===== src/rtl/indexed_add_pipe.sv =====
// Two-stage valid/ready adder with optional accumulator operand.
// Outputs (sum, carry, bit_o = sum[sel], sel_oob) from a registered S2.
module indexed_add_pipe #(
  parameter int WIDTH = 4,
  parameter int SELW  = (WIDTH > 1) ? $clog2(WIDTH) : 1
) (
  input  logic             clk,
  input  logic             rst_n,
  input  logic             in_valid,
  output logic             in_ready,
  input  logic [WIDTH-1:0] a,
  input  logic [WIDTH-1:0] b,
  input  logic [SELW-1:0]  sel,
  input  logic             acc_en,
  input  logic             acc_clr,
  output logic             out_valid,
  input  logic             out_ready,
  output logic [WIDTH-1:0] sum,
  output logic             carry,
  output logic             bit_o,
  output logic             sel_oob
);

  logic             s1_valid_q, s1_valid_d;
  logic [WIDTH-1:0] s1_a_q, s1_a_d;
  logic [WIDTH-1:0] s1_b_q, s1_b_d;
  logic [SELW-1:0]  s1_sel_q, s1_sel_d;

  logic             out_valid_q, out_valid_d;
  logic [WIDTH-1:0] sum_q, sum_d;
  logic             carry_q, carry_d;
  logic             bit_q, bit_d;
  logic             oob_q, oob_d;

  logic [WIDTH-1:0] acc_q, acc_d;

  logic             s1_advance;
  logic             accept;
  logic [WIDTH-1:0] b_eff;
  logic [WIDTH:0]   sum_w;
  logic [WIDTH-1:0] shifted;
  logic [31:0]      sel_wide;
  logic             oob_w;

  assign s1_advance = s1_valid_q && (!out_valid_q || out_ready);
  assign in_ready   = !s1_valid_q || s1_advance;
  assign accept     = in_valid && in_ready;

  always_comb begin
    b_eff = b;
    unique case (1'b1)
      !acc_en:            b_eff = b;
      acc_en && acc_clr:  b_eff = '0;
      acc_en && !acc_clr: b_eff = acc_q;
      default:            b_eff = b;
    endcase
  end

  // Accumulator follows the accept so back-to-back
  // accumulate transactions chain without a bubble.
  always_comb begin
    acc_d = acc_q;
    if (accept) begin
      if (acc_en)       acc_d = b_eff + a;
      else if (acc_clr) acc_d = '0;
    end
  end

  always_comb begin
    s1_valid_d = s1_valid_q;
    s1_a_d     = s1_a_q;
    s1_b_d     = s1_b_q;
    s1_sel_d   = s1_sel_q;
    if (accept) begin
      s1_valid_d = 1'b1;
      s1_a_d     = a;
      s1_b_d     = b_eff;
      s1_sel_d   = sel;
    end else if (s1_advance) begin
      s1_valid_d = 1'b0;
    end
  end

  assign sum_w    = {1'b0, s1_a_q} + {1'b0, s1_b_q};
  assign shifted  = sum_w[WIDTH-1:0] >> s1_sel_q;
  assign sel_wide = 32'(s1_sel_q);
  assign oob_w    = sel_wide >= 32'(WIDTH);

  always_comb begin
    out_valid_d = out_valid_q;
    sum_d       = sum_q;
    carry_d     = carry_q;
    bit_d       = bit_q;
    oob_d       = oob_q;
    if (s1_advance) begin
      out_valid_d = 1'b1;
      sum_d       = sum_w[WIDTH-1:0];
      carry_d     = sum_w[WIDTH];
      bit_d       = oob_w ? 1'b0 : shifted[0];
      oob_d       = oob_w;
    end else if (out_ready) begin
      out_valid_d = 1'b0;
    end
  end

  always_ff @(posedge clk or negedge rst_n) begin
    if (!rst_n) begin
      s1_valid_q  <= 1'b0;
      s1_a_q      <= '0;
      s1_b_q      <= '0;
      s1_sel_q    <= '0;
      out_valid_q <= 1'b0;
      sum_q       <= '0;
      carry_q     <= 1'b0;
      bit_q       <= 1'b0;
      oob_q       <= 1'b0;
      acc_q       <= '0;
    end else begin
      s1_valid_q  <= s1_valid_d;
      s1_a_q      <= s1_a_d;
      s1_b_q      <= s1_b_d;
      s1_sel_q    <= s1_sel_d;
      out_valid_q <= out_valid_d;
      sum_q       <= sum_d;
      carry_q     <= carry_d;
      bit_q       <= bit_d;
      oob_q       <= oob_d;
      acc_q       <= acc_d;
    end
  end

  assign out_valid = out_valid_q;
  assign sum       = sum_q;
  assign carry     = carry_q;
  assign bit_o     = bit_q;
  assign sel_oob   = oob_q;

endmodule


===== config.mk =====
export PLATFORM = ihp-sg13g2
export DESIGN_NAME = indexed_add_pipe
export DESIGN_NICKNAME = d
export VERILOG_FILES = /design/src/rtl/indexed_add_pipe.sv
export SDC_FILE = /design/constraint.sdc
export NUM_CORES = 1
export LEC_CHECK = 0
export BUFFER_PORTS_ARGS = -buffer_cell sg13g2_buf_2
export CAP_MARGIN = 20
export CORE_ASPECT_RATIO = 0.8
export CORE_MARGIN = 25
export CORE_UTILIZATION = 45
export DETAILED_ROUTE_END_ITERATION = 8
export GPL_TIMING_DRIVEN = 0
export PLACE_DENSITY = 0.68
export SYNTH_ARGS = -nofsm -noshare
export SYNTH_HDL_FRONTEND = slang
export SYNTH_SLANG_ARGS = --single-unit

===== constraint.sdc =====
create_clock -name clk -period 1.8 [get_ports clk]
set_clock_uncertainty 0.15 [all_clocks]
set_input_delay 0 -clock clk [delete_from_list [all_inputs] [get_ports clk]]
set_output_delay 0 -clock clk [all_outputs]
set_load 0.01 [all_outputs]

* Yosys cells after proc, flatten, opt, wreduce, memory -nomap -nowiden
Cells that the tools add are included.
Word-level totals: flip-flop bits (word level) 23, output and inout port bits 9
Operators by class: add/sub/neg operators 2, order comparisons 1, shift operators 1, mux-type cells 8, reductions and logical operators 13
Operator list (count):
- 4-bit 2-to-1 mux | 2
- 4-bit case mux with 2 select lines | 1
- 2-bit nonzero test | 3
- 4-bit by 4-bit adder with 5-bit output | 1
- 1-bit 2-to-1 mux | 5
- 4-bit adder | 1
- 1-bit logical AND | 4
- 4-bit by 2-bit >> shifter with 1-bit output | 1
- 2-bit by 3-bit greater-or-equal comparator with 1-bit output, second input constant | 1
- 1-bit zero test | 3
- 1-bit logical OR | 2
- 2-bit AND reduction | 1

* Depth between registers and ports, before layout
depth after elaboration 6, mapped depth 7, depth with buffers taken out 6

* Worst setup path after synthesis
OpenSTA, ideal clock, no wires.
kind register -> register, start register out_valid_q, in the netlist out_valid, end register s1_b_q[1], arrival time 883 ps, setup slack 643 ps, stages on the path, launching flop included 6, period minus slack after synthesis 1157 ps, cells stage by stage dfrbpq_1 > nand3b_1 > and2_1 > buf_1 > buf_2 > mux2_2
Between the ends: longest elaborated chain between the ends 5
RTL lines:
- start: declaration | line 29 | logic out_valid_q, out_valid_d;
- start signal: assignment | line 123 | out_valid_q <= out_valid_d;
- 1-bit zero test | line 45 | assign s1_advance = s1_valid_q && (!out_valid_q || out_ready);
- 1-bit logical OR | line 45
- 1-bit logical AND | line 45
- 1-bit logical OR | line 46 | assign in_ready = !s1_valid_q || s1_advance;
- via in_ready | line 10 | output logic in_ready,
- 1-bit logical AND | line 47 | assign accept = in_valid && in_ready;
- end signal: assignment | line 110 | s1_b_q <= '0;
- end signal: assignment | line 121 | s1_b_q <= s1_b_d;
- end: declaration | line 26 | logic [WIDTH-1:0] s1_b_q, s1_b_d;
The timed path passes the listed nets, and every way through them passes these cells. A chain may end at the register's enable or synchronous reset.

* Worst setup path in the final report
start input out_ready, end register s1_b_q[1]
Between the ends: longest elaborated chain between the ends 4
RTL lines:
- start: declaration | line 17 | input logic out_ready,
- 1-bit logical OR | line 45
- 1-bit logical AND | line 45
- 1-bit logical OR | line 46
- 1-bit logical AND | line 47
No other way between the ends.

==> summary.md <==
| Metric | Value |
|---|---|
| Outcome | finished, final reports clean |
| Gpl congestion | 0.512 |
| Combinational group share of total power | 21.8% |
| Fillcell total | 257 |
| Antenna violations before repair | 0 |
| Vias post-DR | 951 |
| Rel. slew slack | 89.8% |
| Final period util | 77.8% |
| DP HPWL | 3150 um |
| Final Setup Violations | 0 |
| Clock sinks | 22 |
| Syn Std Cell Area | 2180 um2 |
| Wirelength per Cell | 24.5 um |
| Count of cell types in the netlist | 27 |
| Worst EP required | 1.73 ns |
| Worst setup EP type | register |
| Worst setup SP type | input pin |
| Footprint of the multi-input gates | 1010 um2 |
| Crit Path Max Fanout | 8 |
| WL final | 4020 um |
| Cell Rows | 16 |
| I/O Buffers | 23 |
| Utilization after layout | 58.8% |
| Crit Path Class | input pin to register |
| CTS max path bufs | 2 |
| Syn Nets | 130 |
| TritonRoute pass-1 iters | 4 |
| Top FF cell, synth | dfrbpq_1 |
| Initial core utilization | 46.7% |
| Cells after synthesis | 114 |
| Switching Share | 20.4% |
| Die area | 14400 um2 |
| Fin crit period | 1.40 ns |
| Number of diodes | 0 |
| I/O pins | 25 |
| DRT antenna net count | 0 |
| Die Span Y | 112 um |
| Total Routing Usage GR | 4.18% |
| Layout cell share with drive strength beyond 1 | 20.7% |
| First DRT Iteration DRCs | 56 |
| GRT Residual Overflow | 0 |
| Worst Max-Slew Pin Slew | 0.256 ns |
| RSZ-0062 raised after global routing | false |
| Synthesis-stage register bit count | 22 |
| Highest-count cells in the layout ignoring fill and taps | 24 x buf_2, 22 x dfrbpq_1, 14 x dlygate4sd3_1 |
| Internal | 1.08 mW |
| Syn_area_per_cell | 19.1 um2 |
| Routed vias/inst | 5.80 |
| CTS HTree Levels | 2 |
| Fin Setup TNS | 0 ns |
| Synth Warn # | 1 |
| Post-synth top area share | 49.4% |
| Fin. Hold Viols | 0 |
| Max-slew violations | 0 |
| Clock transition at the registers of the reported paths | 0.04 ns |
| Worst skew pair latency | 0.19 ns |
| Sequential Area | 1080 um2 |
| Peak supply drop | 1.84 mV |
| Vias in the first global route | 999 |
| Max-Cap Viols | 0 |
| Most common cell after layout, fill and taps aside | buf_2 |
| Post-CTS Resized | 0 |
| Nets | 180 |
| Post-CTS Setup Bufs | 0 |
| Root Driver | buf_4 |
| P_sw | 0.276 mW |
| Hold_buf cts | 14 |
| Highest achievable clock rate | 0.714 GHz |
| CTS tree | built |
| First-pass GRT wire length | 6490 um |
| Chip width | 128 um |
| Largest net degree at the start of global routing | 9 |
| Sequential-to-total area share from yosys stat | 49.4% |
| Leak | 138 nW |
| Hold WC Path Type | input pin to register |
| Critical Path AT | 1.33 ns |
| Area growth, synth to finish | 25.9% |
| Core ar. | 4670 um2 |
| Synth area leader | dfrbpq_1 |
| Total CTS buffers | 5 |
| Share of power burned in registers | 62.4% |
| Synth top area cells | dfrbpq_1 49%, mux2_1 11%, xnor2_1 4.0% |
| Clock network power share | 15.8% |
| Power density over the cells | 494 nW/um2 |
| Max-fanout violation count | 0 |
| Tapcell Cnt | 0 |
| DRC | 0 |
==> through the flow <==
stage	setup WS (ns)	cells	hold WS, ns	total power, mW	instance area, um2
floorplan	0.643	114	-0.0532	1.03	2180
global placement	0.568	137	0.0227	1.12	2390
detailed placement	0.442	143	0.0369	1.14	2430
CTS	0.390	164	0.0299	1.37	2750
global route	0.288	164	0.0421	1.43	2750
finish	0.399	164	0.0399	1.36	2750
==> critical path: stages <==
cell and delay, ns:
dlygate4sd3_1 0.36, buf_2 0.08, nand3b_1 0.17, and2_1 0.12
buf_1 0.12, buf_2 0.12, buf_1 0.19, mux2_2 0.19
==> cell families (layout without fill, tap and decap cells) <==
| group | after synthesis | after routing | synth area share [%] |
|---|---|---|---|
| other cells | 1 | 1 | 0.333 |
| mux | 17 | 17 | 15.3 |
| flops | 22 | 22 | 49.4 |
| simple gates | 39 | 39 | 15.4 |
| xor+xnor | 10 | 10 | 6.65 |
| compound gates | 18 | 18 | 9.06 |
| buf+inv | 7 | 57 | 3.91 |
==> power by group through the flow <==
| stage | Clock (mW) | Combinational [mW] | Sequential, mW |
|---|---|---|---|
| 6_report | 0.215 | 0.296 | 0.847 |
| 2_1_floorplan | 0 | 0.169 | 0.857 |
| 3_3_place_gp | 0 | 0.272 | 0.851 |
| 3_5_place_dp | 0 | 0.282 | 0.857 |
| 5_1_grt | 0.246 | 0.329 | 0.858 |
| 4_1_cts | 0.220 | 0.303 | 0.849 |
==> synthesized netlist by cell type (all sizes together) (2+ instances only) <==
master and number:
dfrbpq 22, a21o 4, nand2 9, xnor2 6
xor2 4, nor2b 2, and2 4, a21oi 3
nand3 4, nor3 2, nor2 8, o21ai 7
nand2b 5, a221oi 2, a22oi 2, buf 4
mux2 16, inv 3, nand3b 3
==> flip-flops by register name (all words and copies together) (netlist names) <==
register and cells:
s1_sel_q 2, out_valid 1, s1_b_q 4, s1_valid_q 1, s1_a_q 4, acc_q 4, carry 1, sum 4
bit_o 1
==> per-layer routing <==
metal	up-vias	GRT usage, %	wire length [um]
Metal5	-	0	0
Metal4	0	0.131	111
Metal2	415	11.1	2130
Metal3	23	6.08	1780
Metal1	513	-	-
==> final timing paths <==
check	cells past startpoint	endpoint	startpoint	slack, ns
max in group asynchronous	4	acc_q[3]$_DFFE_PN0P_	rst_n	0.90
max	8	s1_b_q[1]$_DFFE_PN0P_	out_ready	0.40
max reg2reg	6	s1_b_q[1]$_DFFE_PN0P_	s1_valid_q$_DFFE_PN0P_	0.45
min reg2reg	1	out_valid$_DFFE_PN0P_	s1_valid_q$_DFFE_PN0P_	0.15
min in group asynchronous	3	s1_b_q[3]$_DFFE_PN0P_	rst_n	0.30
min	4	s1_b_q[0]$_DFFE_PN0P_	acc_en	0.04
==> final cells by class <==
| type | instances | area share (%) |
|---|---|---|
| Buffer | 4 | 2.51 |
| Timing Repair Buffer | 43 | 17.5 |
| Clock buffer | 5 | 2.64 |
| Sequential cell | 22 | 39.2 |
| Clock inverter | 2 | 0.396 |
| Inverter | 3 | 0.594 |
| Multi-Input combinational cell | 84 | 36.9 |
| Tie cell | 1 | 0.264 |
(Power assumes the default switching activity.)
